[src/rtl/special_case_resolver.sv]
// rtl/special_case_resolver.sv - special-case resolution stage for the HUB multiplier
//
// Sits after the special-case detector. Works out whether a product is fixed
// by its operand codes (inf, zero, +/-1). If so it builds the final HUB result
// so the mantissa/exponent datapath can be bypassed. Operands are always passed
// through unchanged. Two register stages, valid/ready on both sides, with full
// backpressure.
//
// Ports:
//   clk, rst                   clock; synchronous active-high reset
//   in_valid/in_ready          input handshake
//   in_x, in_y                 operands, width E+M+1
//   in_x_code, in_y_code       codes: 0 none, 1 +inf, 2 -inf, 3 +0, 4 -0, 5 +1, 6 -1 (7 = none)
//   out_valid/out_ready        output handshake
//   out_special                out_result is the final product
//   out_result                 resolved product, zero when not special
//   out_x, out_y               forwarded operands
//   out_invalid                inf * 0 beat
//   flags_clr, sticky_invalid  sticky invalid flag and its clear
//
// Optional feature macro: SCR_STICKY_FLAGS_EN (sticky invalid flag register)

module special_case_resolver #(
    parameter int M            = 23,
    parameter int E            = 8,
    parameter int special_case = 7,
    localparam int W           = E + M + 1,
    localparam int CW          = $clog2(special_case)
) (
    input  logic          clk,
    input  logic          rst,
    input  logic          in_valid,
    output logic          in_ready,
    input  logic [W-1:0]  in_x,
    input  logic [W-1:0]  in_y,
    input  logic [CW-1:0] in_x_code,
    input  logic [CW-1:0] in_y_code,
    output logic          out_valid,
    input  logic          out_ready,
    output logic          out_special,
    output logic [W-1:0]  out_result,
    output logic [W-1:0]  out_x,
    output logic [W-1:0]  out_y,
    output logic          out_invalid,
    input  logic          flags_clr,
    output logic          sticky_invalid
);

    localparam logic [CW-1:0] C_PINF  = CW'(1);
    localparam logic [CW-1:0] C_NINF  = CW'(2);
    localparam logic [CW-1:0] C_PZERO = CW'(3);
    localparam logic [CW-1:0] C_NZERO = CW'(4);
    localparam logic [CW-1:0] C_PONE  = CW'(5);
    localparam logic [CW-1:0] C_NONE1 = CW'(6);

    // Stage 1 registers
    logic          s1_valid;
    logic [W-1:0]  s1_x;
    logic [W-1:0]  s1_y;
    logic [CW-1:0] s1_xc;
    logic [CW-1:0] s1_yc;
    logic          s1_s;

    // Stage 2 (output register) loads when empty or its beat is taken
    logic s2_load;
    logic s1_move;
    logic s1_load;

    assign s2_load  = !out_valid || out_ready;
    assign s1_move  = s1_valid && s2_load;
    assign in_ready = !s1_valid || s1_move;
    assign s1_load  = in_valid && in_ready;

    // Resolution of the stage-1 beat. Code 7 matches none of the classes
    // below, so it behaves exactly like code 0.
    logic         x_inf, y_inf, x_zero, y_zero, x_one, y_one;
    logic         r_special;
    logic         r_invalid;
    logic [W-1:0] r_result;

    always_comb begin
        x_inf  = (s1_xc == C_PINF)  || (s1_xc == C_NINF);
        y_inf  = (s1_yc == C_PINF)  || (s1_yc == C_NINF);
        x_zero = (s1_xc == C_PZERO) || (s1_xc == C_NZERO);
        y_zero = (s1_yc == C_PZERO) || (s1_yc == C_NZERO);
        x_one  = (s1_xc == C_PONE)  || (s1_xc == C_NONE1);
        y_one  = (s1_yc == C_PONE)  || (s1_yc == C_NONE1);

        r_special = 1'b1;
        r_invalid = 1'b0;
        r_result  = '0;

        if ((x_inf && y_zero) || (x_zero && y_inf)) begin
            // inf * 0 yields a canonical positive inf, regardless of sign
            r_result  = {1'b0, {(E+M){1'b1}}};
            r_invalid = 1'b1;
        end else if (x_inf || y_inf) begin
            r_result = {s1_s, {(E+M){1'b1}}};
        end else if (x_zero || y_zero) begin
            r_result = {s1_s, {(E+M){1'b0}}};
        end else if (x_one && y_one) begin
            r_result = {s1_s, 1'b1, {(E+M-1){1'b0}}};
        end else if (x_one) begin
            r_result = {s1_s, s1_y[E+M-1:0]};
        end else if (y_one) begin
            r_result = {s1_s, s1_x[E+M-1:0]};
        end else begin
            r_special = 1'b0;
        end
    end

    always_ff @(posedge clk) begin
        if (rst) begin
            s1_valid <= 1'b0;
            s1_x     <= '0;
            s1_y     <= '0;
            s1_xc    <= '0;
            s1_yc    <= '0;
            s1_s     <= 1'b0;
        end else if (s1_load) begin
            s1_valid <= 1'b1;
            s1_x     <= in_x;
            s1_y     <= in_y;
            s1_xc    <= in_x_code;
            s1_yc    <= in_y_code;
            s1_s     <= in_x[E+M] ^ in_y[E+M];
        end else if (s1_move) begin
            s1_valid <= 1'b0;
        end
    end

    always_ff @(posedge clk) begin
        if (rst) begin
            out_valid   <= 1'b0;
            out_special <= 1'b0;
            out_result  <= '0;
            out_x       <= '0;
            out_y       <= '0;
            out_invalid <= 1'b0;
        end else if (s2_load) begin
            out_valid <= s1_valid;
            // Data only changes with a real beat so a drained output keeps
            // its last contents instead of showing stage-1 leftovers.
            if (s1_valid) begin
                out_special <= r_special;
                out_result  <= r_result;
                out_x       <= s1_x;
                out_y       <= s1_y;
                out_invalid <= r_invalid;
            end
        end
    end

`ifdef SCR_STICKY_FLAGS_EN
    always_ff @(posedge clk) begin
        if (rst) begin
            sticky_invalid <= 1'b0;
        end else if (out_valid && out_ready && out_invalid) begin
            // Set takes priority over a simultaneous clear
            sticky_invalid <= 1'b1;
        end else if (flags_clr) begin
            sticky_invalid <= 1'b0;
        end
    end
`else
    logic unused_flags_clr;
    assign unused_flags_clr = flags_clr;
    assign sticky_invalid   = 1'b0;
`endif

endmodule

[config.mk]
export PLATFORM = ihp-sg13g2
export DESIGN_NAME = special_case_resolver
export DESIGN_NICKNAME = d
export VERILOG_FILES = /design/src/rtl/special_case_resolver.sv
export SDC_FILE = /design/constraint.sdc
export NUM_CORES = 1
export LEC_CHECK = 0
export ABC_AREA = 0
export BUFFER_PORTS_ARGS = -buffer_cell sg13g2_buf_2
export CAP_MARGIN = 15
export CORE_MARGIN = 20
export CORE_UTILIZATION = 59
export DETAILED_ROUTE_END_ITERATION = 16
export HOLD_SLACK_MARGIN = 0.06
export PLACE_DENSITY_LB_ADDON = 0.05
export REMOVE_ABC_BUFFERS = 1
export SLEW_MARGIN = 20
export SYNTH_ARGS = -nofsm -noshare
export SYNTH_HDL_FRONTEND = slang
export SYNTH_SLANG_ARGS = --single-unit
[constraint.sdc]
create_clock -name clk -period 2.1 [get_ports clk]
set_input_delay 0.21 -clock clk [delete_from_list [all_inputs] [get_ports clk]]
set_output_delay 0.21 -clock clk [all_outputs]
set_load 0.05 [all_outputs]
After elaboration in Yosys (flattened, before gate mapping)
Index checks and enable logic that the tools add are counted.

storage, ports and cells
  bits in registers = 171
  bits in latches = 0
  memory bits (writable) = 0
  memory bits (read-only) = 0
  input port bits = 75
  output and inout bits = 101
  logic and storage cells = 60
  memories = 0

cells by class
  add/subtract/negate cells = 0
  multipliers = 0
  div/mod/pow operators = 0
  $lt $le $gt $ge = 0
  equal/unequal tests = 12
  shifts and indexed selects = 0
  multiplexer cells = 15
  bitwise gates (word level) = 1
  reductions and logical operators = 20

operators by type and width
  cell                  number
  $mux W32              6
  $eq A3 B3 Y1 const B  6
  $eq A3 B2 Y1 const B  4
  $logic_or A1 B1 Y1    11
  $mux W1               9
  $eq A3 B1 Y1 const B  2
  $logic_and A1 B1 Y1   5
  $logic_not A1 Y1      2
  $reduce_and A2 Y1     1
  $reduce_bool A2 Y1    1
  $xor A1 B1 Y1         1

Depth between registers and ports, before layout
Gate-level depths: netlist of run 1.

  word-level depth = 8
  gate-level depth with buffers = 8
  gate-level depth less buffers = 5

Worst setup path before layout of run 1
Ideal clock, no wire load.

  path type = flip-flop to flip-flop
  from = register out_valid
  to = register s1_yc[2]
  setup time = 126 ps
  arrival = 1102 ps
  data required time = 1974 ps
  setup slack = 872 ps
  stages on the path, launching flop included = 9
  buffers on the path = 3
  period minus slack after synthesis = 1228 ps
  cell sequence = dfrbpq_1 nand2b_1 or2_1 buf_2 nand2_1 buf_8 buf_4 nand2_1 a21oi_1

on the way
  longest elaborated chain between the ends = 5

ends and longest elaborated chain
  item                    line  RTL
  from (decl)             38    output logic out_valid,
  from (signal assigned)  141   out_valid <= s1_valid;
  $logic_not A1 Y1        69    assign s2_load = !out_valid || out_ready;
  $logic_or A1 B1 Y1      69
  $logic_and A1 B1 Y1     70    assign s1_move = s1_valid && s2_load;
  $logic_or A1 B1 Y1      71    assign in_ready = !s1_valid || s1_move;
  named net in_ready      33    output logic in_ready,
  $logic_and A1 B1 Y1     72    assign s1_load = in_valid && in_ready;
  to (signal assigned)    125   s1_yc <= in_y_code;
  to (decl)               61    logic [CW-1:0] s1_yc;

The timed path passes the listed nets, and every way through them passes these cells.
A chain may end at the register's enable or synchronous reset.

Worst setup path in the final report of run 1
  from = register out_valid
  to = register out_y[29]

on the way
  longest elaborated chain between the ends = 3

ends and longest elaborated chain
  item                         line  RTL
  $logic_not A1 Y1             69
  $logic_or A1 B1 Y1           69
  $reduce_and A2 Y1 (no line)  n/a
  to (signal assigned)         148   out_y <= s1_y;
  to (decl)                    43    output logic [W-1:0] out_y,

No other way between the ends.

==> results.sh, run 1 <==
export IMPL_dpl_worst_slack_ps=488.1
export IMPL_syn_area_per_cell_um2=17.31
export IMPL_htreeDepth=5
export IMPL_synth_top_area_share=0.6057
export IMPL_ys_types=28
export IMPL_yosysSeqAreaShare=0.6057
export IMPL_dieWidth_um=193.1
export IMPL_arrival_ps=1810
export IMPL_synthTopCellsByArea="dfrbpq_1 (61%), nand2_1 (15%), a21oi_1 (9.1%)"
export IMPL_worst_slack_ps=514.9
export IMPL_drv_cap=0
export IMPL_diodes=0
export IMPL_ctsHoldBuffers=71
export IMPL_setup_viol=0
export IMPL_fin_hold_ws_ps=103.2
export IMPL_rows=39
export IMPL_finalPower_mw=8.657
export IMPL_initial_core_util=0.6147
export IMPL_postCtsSetupRepairBufs=0
export IMPL_seq_area_mm2=0.008377
export IMPL_n_tap_cell=0
export IMPL_drt_initial_drc_count=464
export IMPL_relSlewSlack=0.7767
export IMPL_critPathKind="register to register"
export IMPL_synth_cells=799
export IMPL_grt_pass1_wl_um=49800
export IMPL_power_density_mw_per_mm2=451.1
export IMPL_layout_drive_gt1_share=0.1808
export IMPL_crit_fanout=8
export IMPL_dpl_hpwl_um=23030
export IMPL_layout_commonest_cell="nand2_1"
export IMPL_drt_wl_total_um=32940
export IMPL_die_h_um=193.1
export IMPL_place_congestion=0.5602
export IMPL_port_buffers=173
export IMPL_grt_max_degree=17
export IMPL_finalMaxSlewViolations=0
export IMPL_ys_ff_latch=171
export IMPL_yosys_area_top_type="dfrbpq_1"
export IMPL_rsz0062_at_grt="no"
export IMPL_viasPerCell=5.463
export IMPL_vias=7042
export IMPL_clk_path_buf_depth=3
export IMPL_antenna_found_initial=0
export IMPL_finalCritPeriodShare=0.7548
export IMPL_grt_pass1_vias=7011
export IMPL_wl_per_cell_um=25.56
export IMPL_ir_drop_mv=12.47
export IMPL_violations="max-fanout violations"
export IMPL_clk_pin_slew_ps=30
export IMPL_utilization=0.8529
export IMPL_fp_coreArea_mm2=0.02250
export IMPL_start_kind="register"
export IMPL_cts_sinks=171
export IMPL_leakage_nw=365.3
export IMPL_hp_class="input pin to register"
export IMPL_die_area_mm2=0.03729
export IMPL_hold_violations=0
export IMPL_endpoint_kind="register"
export IMPL_cts_resized=0
export IMPL_syn2layout_area_growth_pct=38.76
export IMPL_fillers=790
export IMPL_fin_area_mm2=0.01919
export IMPL_min_period_ps=1585
export IMPL_clock_fmax_ghz=0.6309
export IMPL_root_buffer="buf_8"
export IMPL_insertion_delay_ps=370
export IMPL_grt_usage=0.1182
export IMPL_drv_fanout=1
export IMPL_yosys_warnings=1
export IMPL_io_pins=176
export IMPL_grt_overflow=0
export IMPL_multi_input_area_mm2=0.004567
export IMPL_skew_ps=6.096
export IMPL_crit_required_ps=2330
export IMPL_cts_buffers=49
export IMPL_outcome="finished with violations"
export IMPL_dr_pass1_iters=4
export IMPL_layout_nets=1355
export IMPL_final_cell_mix="nand2_1 (277), buf_2 (179), dfrbpq_1 (171), tiehi (171), a21oi_1 (139)"
export IMPL_cts_tree="done"
export IMPL_placed_cell_area_mm2=0.01647
export IMPL_remaining_drc_errors=0
export IMPL_ant_nets=0
export IMPL_worstMarginPinSlew_ps=560.0
export IMPL_synth_area_mm2=0.01383
[through the flow]
| stage | std cells | TNS, ps |
|---|---|---|
| final | 1289 | 0 |
| after global routing | 1289 | 0 |
| after CTS | 1289 | 0 |
| after detailed placement | 1158 | 0 |
| after global placement | 1158 | 0 |
| after floorplan | 896 | -8878 |
[where the power goes]
group          internal, mW  total [mW]  switching, mW
logic                 0.232       0.645          0.413
registers              4.59        4.67         0.0714
clock network          2.27        3.35           1.07
total                  7.10        8.66           1.56
[metal layers]
layer | share of wire | wire length, µm | GRT usage
Metal2 | 0.57 | 18740 | 0.3293
Metal3 | 0.39 | 12990 | 0.1614
Metal4 | 0.037 | 1211 | 0.001688
Metal5 | 0 | 0 | 0
[cells in the mapped netlist]
| cell | instances |
|---|---|
| buf_2 | 17 |
| o21ai_1 | 65 |
| nor3_1 | 3 |
| xnor2_1 | 1 |
| tiehi | 1 |
| tielo | 1 |
| and2_1 | 4 |
| nor2_1 | 8 |
| inv_4 | 1 |
| nand2b_1 | 2 |
| nand2_1 | 277 |
| buf_8 | 8 |
| a21oi_2 | 1 |
| and3_1 | 1 |
| nor4_2 | 1 |
| nor4_1 | 1 |
| inv_1 | 6 |
| or2_1 | 3 |
| a21oi_1 | 139 |
| nand4_1 | 2 |
| dfrbpq_1 | 171 |
| buf_1 | 29 |
| buf_4 | 19 |
| xor2_1 | 3 |
| a221oi_1 | 3 |
| nor2_2 | 1 |
| mux2_1 | 1 |
| a22oi_1 | 30 |
[critical path: stages (launching register included)]
cell	delay [ps]
dfrbpq_1	190
nand2b_1	100
nand2_1	170
buf_1	200
buf_1	170
buf_1	160
buf_1	220
nand2_1	100
a21oi_1	120
[cells by family (layout without fill, tap and decap cells)]
logic type	Yosys count	after routing	synth area share
AND/OR/NAND/NOR	303	303	0.1631
AO/OA/AOI/OAI	238	238	0.1615
flip-flops	171	171	0.6057
buffers and inverters	80	400	0.06310
XOR/XNOR	4	4	0.004198
other	2	172	0.001050
multiplexers	1	1	0.001312
[path summary, 6_finish.rpt]
path | from | to | slack [ps] | cells after the start
setup / recovery | out_valid | out_y[29] | 510 | 8
hold / removal | out_ready | out_valid | 100 | 3
setup reg to reg | out_valid | out_y[29] | 510 | 8
hold reg to reg | s1_x[31] | out_x[31] | 290 | 2
[state kept, by name, indices dropped and copies added (netlist names)]
register / count
s1_xc: 3
s1_s: 1
out_y: 32
s1_y: 32
out_x: 32
out_invalid: 1
out_special: 1
s1_x: 32
s1_valid: 1
out_valid: 1
s1_yc: 3
out_result: 32
[cell type report]
type	instances	area share
Sequential cell	171	0.4365
Multi-Input combinational cell	546	0.2379
Timing Repair Buffer	333	0.1768
Clock buffer	49	0.07837
Tie cell	172	0.06504
Clock inverter	11	0.003120
Inverter	7	0.002269
No activity file was read; power rests on OpenSTA's default activity.
==> inputs of run 2 (changes only) <==
--- a/config.mk
+++ b/config.mk
@@ -9,7 +9,7 @@
 export BUFFER_PORTS_ARGS = -buffer_cell sg13g2_buf_2
 export CAP_MARGIN = 15
 export CORE_MARGIN = 20
-export CORE_UTILIZATION = 59
+export CORE_UTILIZATION = 49
 export DETAILED_ROUTE_END_ITERATION = 16
 export HOLD_SLACK_MARGIN = 0.06
 export PLACE_DENSITY_LB_ADDON = 0.05
==> constraint.sdc (replaced) <==
create_clock -name clk -period 1.4 [get_ports clk]
set_input_delay 0.14 -clock clk [delete_from_list [all_inputs] [get_ports clk]]
set_output_delay 0.14 -clock clk [all_outputs]
set_load 0.05 [all_outputs]
==> run 2 against run 1 <==
- the run still ends with max-fanout violations unresolved
- global-route usage down 2.1 points
- cell area up 2.1%
- core utilization down 13 points
- combinational power up 55%
- sequential cell count unchanged
- die area up 16%
- via count down 5.7%
- worst setup slack worse by 400 ps
- sequential power up 50%
- wire length down 4.3%
- clock power up 50%
- non-clock buffer count up 28
- critical path type unchanged
- largest cell class unchanged
- highest routed layer unchanged
==> results.sh, run 2 (synthesis gave the netlist of run 1 again) <==
export IMPL_finalCritPeriodShare=0.9213
export IMPL_antenna_found_initial=0
export IMPL_finalPower_mw=13.00
export IMPL_relSlewSlack=0.8731
export IMPL_grt_overflow=0
export IMPL_hold_violations=0
export IMPL_dieWidth_um=208.0
export IMPL_drv_cap=0
export IMPL_final_cell_mix="nand2_1 (277), buf_2 (190), dfrbpq_1 (171), tiehi (171), a21oi_1 (139)"
export IMPL_utilization=0.7194
export IMPL_arrival_ps=1530
export IMPL_cts_sinks=171
export IMPL_htreeDepth=5
export IMPL_vias=6640
export IMPL_power_switching_mw=2.310
export IMPL_leakage_nw=614.3
export IMPL_port_buffers=173
export IMPL_ir_drop_mv=8.686
export IMPL_violations="max-fanout violations"
export IMPL_outcome="finished with violations"
export IMPL_place_congestion=0.5411
export IMPL_clk_pin_slew_ps=30
export IMPL_power_frac_comb=0.077
export IMPL_clk_path_buf_depth=3
export IMPL_n_tap_cell=0
export IMPL_clock_fmax_ghz=0.7753
export IMPL_die_h_um=208.0
export IMPL_grt_usage=0.09728
export IMPL_layout_drive_gt1_share=0.1929
export IMPL_skew_ps=6.191
export IMPL_grt_pass1_vias=6993
export IMPL_start_kind="register"
export IMPL_power_frac_seq=0.538
export IMPL_cts_tree="done"
export IMPL_grt_pass1_wl_um=47800
export IMPL_drv_fanout=1
export IMPL_postCtsSetupRepairBufs=0
export IMPL_power_density_mw_per_mm2=663.8
export IMPL_cts_buffers=49
export IMPL_rsz0062_at_grt="no"
export IMPL_remaining_drc_errors=0
export IMPL_initial_core_util=0.5080
export IMPL_worstMarginPinSlew_ps=318.1
export IMPL_rows=43
export IMPL_wl_per_cell_um=23.94
export IMPL_syn2layout_area_growth_pct=41.62
export IMPL_drt_wl_total_um=31540
export IMPL_die_area_mm2=0.04327
export IMPL_layout_nets=1383
export IMPL_critPathKind="register to register"
export IMPL_p_int_mw=10.69
export IMPL_io_pins=176
export IMPL_swShare=0.1777
export IMPL_grt_max_degree=17
export IMPL_fillers=1270
export IMPL_dr_pass1_iters=4
export IMPL_clkPwrFrac=0.385
export IMPL_diodes=0
export IMPL_insertion_delay_ps=370
export IMPL_layout_commonest_cell="nand2_1"
export IMPL_setup_viol=0
export IMPL_crit_required_ps=1640
export IMPL_finalMaxSlewViolations=0
export IMPL_fp_coreArea_mm2=0.02723
export IMPL_ant_nets=0
export IMPL_root_buffer="buf_8"
export IMPL_dpl_hpwl_um=23820
export IMPL_drt_initial_drc_count=226
export IMPL_crit_fanout=8
export IMPL_endpoint_kind="register"
export IMPL_viasPerCell=5.042
export IMPL_min_period_ps=1290
export IMPL_hp_class="register to register"
## run 2: cell count changes in the layout (fill, tap and decap cells not counted)
cell / delta
buf_2: +11
buf_4: +1
buf_1: +5
dlygate4sd3_1: +2
buf_8: +9
## run 2: layer usage
| layer | vias up | track usage | wire length (µm) |
|---|---|---|---|
| Metal2 | 2909 | 0.2467 | 17530 |
| Metal3 | 73 | 0.1510 | 13520 |
| Metal5 | - | 0 | 0 |
| Metal4 | 0 | 0.002072 | 489 |
| Metal1 | 3658 | - | - |
## run 2: cell type report
class | instances | area, µm² | share of cell area
sequential | 171 | 8377 | 0.4277
inverter | 7 | 43.55 | 0.002223
multi-input combinational | 546 | 4567 | 0.2331
clock inverter | 11 | 59.88 | 0.003057
clock buffer | 49 | 1504 | 0.07679
tie | 172 | 1248 | 0.06373
timing repair buffer | 361 | 3788 | 0.1934
## run 2: what timing repair did
item                                    in CTS  in global routing
resized for setup                            0                  2
hold buffers                                73                  0
endpoints found under the setup margin       0                  4
hold endpoints to repair                    75                  0
## run 2: worst paths after layout
path | startpoint | end | slack (ps) | cells past startpoint
worst min-delay path | out_x[24] | out_x[24] | 290 | 2
worst max-delay path | s1_xc[2] | out_result[6] | 110 | 7
worst min register to register | out_x[24] | out_x[24] | 290 | 2
worst max register to register | s1_xc[2] | out_result[6] | 110 | 7
## run 2: power by group through the flow
stage          Clock, mW  Sequential, mW  Combinational [mW]
2_1_floorplan          0            7.20               0.288
3_3_place_gp           0            7.04               0.859
3_5_place_dp           0            7.05               0.868
4_1_cts             5.06            6.99               0.997
5_1_grt             5.28            7.01                1.10
6_report            5.01            6.99                1.00
## run 2: critical path: stages (launching register included)
cell and delay (ps):
dfrbpq_1 240, inv_4 50, mux2_1 190, nor4_2 180, o21ai_1 80, buf_4 120
buf_1 170, o21ai_1 120
## run 2: through the flow
stage          std cells  hold slack (ps)  TNS [ps]  setup WS [ps]  cell area, µm²
2_1_floorplan        896            192.7    -93420         -996.0           14240
3_3_place_gp        1184            278.2         0          149.9           16830
3_5_place_dp        1184            287.8         0          128.7           16830
4_1_cts             1317            292.4         0          99.80           19580
5_1_grt             1317            293.4         0          6.459           19590
6_report            1317            294.1         0          110.2           19590
==> inputs of run 3 (changes only) <==
--- a/config.mk
+++ b/config.mk
@@ -9,10 +9,12 @@
 export BUFFER_PORTS_ARGS = -buffer_cell sg13g2_buf_2
 export CAP_MARGIN = 15
 export CORE_MARGIN = 20
-export CORE_UTILIZATION = 49
+export CORE_UTILIZATION = 50
+export CTS_BUF_LIST = sg13g2_buf_2 sg13g2_buf_4 sg13g2_buf_8
 export DETAILED_ROUTE_END_ITERATION = 16
 export HOLD_SLACK_MARGIN = 0.06
 export PLACE_DENSITY_LB_ADDON = 0.05
+export RECOVER_POWER = 50
 export REMOVE_ABC_BUFFERS = 1
 export SLEW_MARGIN = 20
 export SYNTH_ARGS = -nofsm -noshare
==> run 3 against run 2 <==
- the flow still finishes with violations (max-fanout violations)
- die area decreased by 1.6%
- sequential share of layout area increased by 1.0 points
- hold slack got worse by 190 ps
- combinational power about the same
- global-route usage increased by 0.24 points
- sequential cell count unchanged
- first-iteration DRC count increased by 40%
- critical endpoint is now out_result[2]
- final cell count decreased by 0.23%
- clock-buffer cell count unchanged
- power decreased by 7.6%
- register-to-register slack improved by 20 ps
- largest power group unchanged
- largest cell class unchanged
==> results.sh, run 3 (synthesis gave the netlist of run 1 again) <==
export IMPL_finalMaxSlewViolations=0
export IMPL_leakage_nw=602.0
export IMPL_skew_ps=6.536
export IMPL_rows=43
export IMPL_dp_cells=1183
export IMPL_diodes=0
export IMPL_ir_drop_mv=9.583
export IMPL_relSlewSlack=0.8957
export IMPL_clk_pin_slew_ps=30
export IMPL_wl_per_cell_um=23.98
export IMPL_finalPower_mw=12.02
export IMPL_drt_wl_total_um=31510
export IMPL_grt_overflow=0
export IMPL_outcome="finished with violations"
export IMPL_dpl_hpwl_um=24340
export IMPL_clk_path_buf_depth=3
export IMPL_grt_pass1_vias=7130
export IMPL_die_h_um=206.3
export IMPL_ant_nets=0
export IMPL_start_kind="register"
export IMPL_path_buf_inv=2
export IMPL_violations="max-fanout violations"
export IMPL_setup_viol=0
export IMPL_cp_slowest_stage_delay_ps=220
export IMPL_grt_max_degree=17
export IMPL_rsz0062_at_grt="no"
export IMPL_crit_fanout=7
export IMPL_htreeDepth=5
export IMPL_endpoint_kind="register"
export IMPL_cts_buffers=49
export IMPL_hp_class="input pin to register"
export IMPL_viasPerCell=5.126
export IMPL_syn2layout_area_growth_pct=38.44
export IMPL_dieWidth_um=206.3
export IMPL_grt_pass1_wl_um=48440
export IMPL_crit_required_ps=1570
export IMPL_drt_initial_drc_count=317
export IMPL_die_area_mm2=0.04257
export IMPL_arrival_ps=1440
export IMPL_final_cell_mix="nand2_1 (276), buf_1 (176), tiehi (171)"
export IMPL_grt_usage=0.09965
export IMPL_drv_fanout=1
export IMPL_cts_sinks=171
export IMPL_vias=6736
export IMPL_io_pins=176
export IMPL_min_period_ps=1268
export IMPL_drv_cap=0
export IMPL_layout_nets=1380
export IMPL_finalCritPeriodShare=0.9060
export IMPL_critical_path_top_delay_family="buffers and inverters"
export IMPL_final_cells=1314
export IMPL_cts_tree="done"
export IMPL_crit_path_frequent_cell="o21ai_1"
export IMPL_critPathKind="register to register"
export IMPL_fin_tns_setup_ps=0
export IMPL_layout_commonest_cell="nand2_1"
export IMPL_worstMarginPinSlew_ps=261.6
export IMPL_fp_coreArea_mm2=0.02699
export IMPL_place_congestion=0.5579
export IMPL_insertion_delay_ps=300
export IMPL_root_buffer="buf_8"
export IMPL_clock_fmax_ghz=0.7884
export IMPL_initial_core_util=0.5124
export IMPL_port_buffers=173
export IMPL_n_tap_cell=0
export IMPL_hold_violations=0
export IMPL_dr_pass1_iters=4
export IMPL_power_density_mw_per_mm2=627.5
export IMPL_crit_chain="nor2_1 > mux2_1 > nor4_2 > o21ai_1 > buf_4 > buf_1 > o21ai_1"
export IMPL_antenna_found_initial=0
export IMPL_cp_slowest_cell="dfrbpq_2"
export IMPL_layout_drive_gt1_share=0.1271
export IMPL_remaining_drc_errors=0
run 3: area by class of cell:
type                    count  area (µm²)
repair buffers            358        3689
clock inverters            11       59.88
clock buffers              49        1156
flip-flops and latches    171        8381
fillers                  1323        7847
inverters                   7       43.55
multi-input cells         546        4570
tie cells                 172        1248
run 3: metal layers:
metal   wire [µm]  GRT usage  part of all wire  vias to the layer above
Metal1          -          -                 -                     3661
Metal2      17090     0.2550              0.54                     2991
Metal3      13900     0.1550              0.44                       84
Metal4        531          0             0.017                        0
Metal5          0          0                 0                        -
run 3: power breakdown:
group	switching (mW)	internal, mW	total (mW)
clock network	1.44	2.58	4.03
registers	0.0955	6.89	6.99
logic	0.624	0.378	1.00
total	2.16	9.85	12.0
run 3: per-stage QoR:
| stage | cell area, µm² | util | hold slack (ps) | setup WS [ps] |
|---|---|---|---|---|
| 2_1_floorplan | 14240 | - | 192.7 | -996.0 |
| 3_3_place_gp | 16970 | 0.6288 | 281.7 | 131.4 |
| 3_5_place_dp | 16980 | 0.6291 | 284.3 | -66.23 |
| 4_1_cts | 19360 | 0.7172 | 77.95 | 63.58 |
| 5_1_grt | 19150 | 0.7093 | 102.1 | 16.20 |
| 6_report | 19150 | 0.7093 | 100.5 | 131.6 |
run 3: final timing paths:
path	start	to	slack, ps	cells past startpoint
max	s1_xc[0]	out_result[2]	130	7
min	out_ready	out_valid	100	3
max reg2reg	s1_xc[0]	out_result[2]	130	7
min reg2reg	s1_x[31]	out_x[31]	290	2
run 3: tightest hold or removal path, cell delays in order:
cell and delay [ps]:
buf_2 60, nand2b_1 100, a21oi_1 70
run 3: repair_timing:
item	in CTS	in global routing
hold buffers	71	0
hold endpoints to repair	71	0
setup buffers	0	0
setup endpoints to repair	6	11
gates resized for setup	1	3
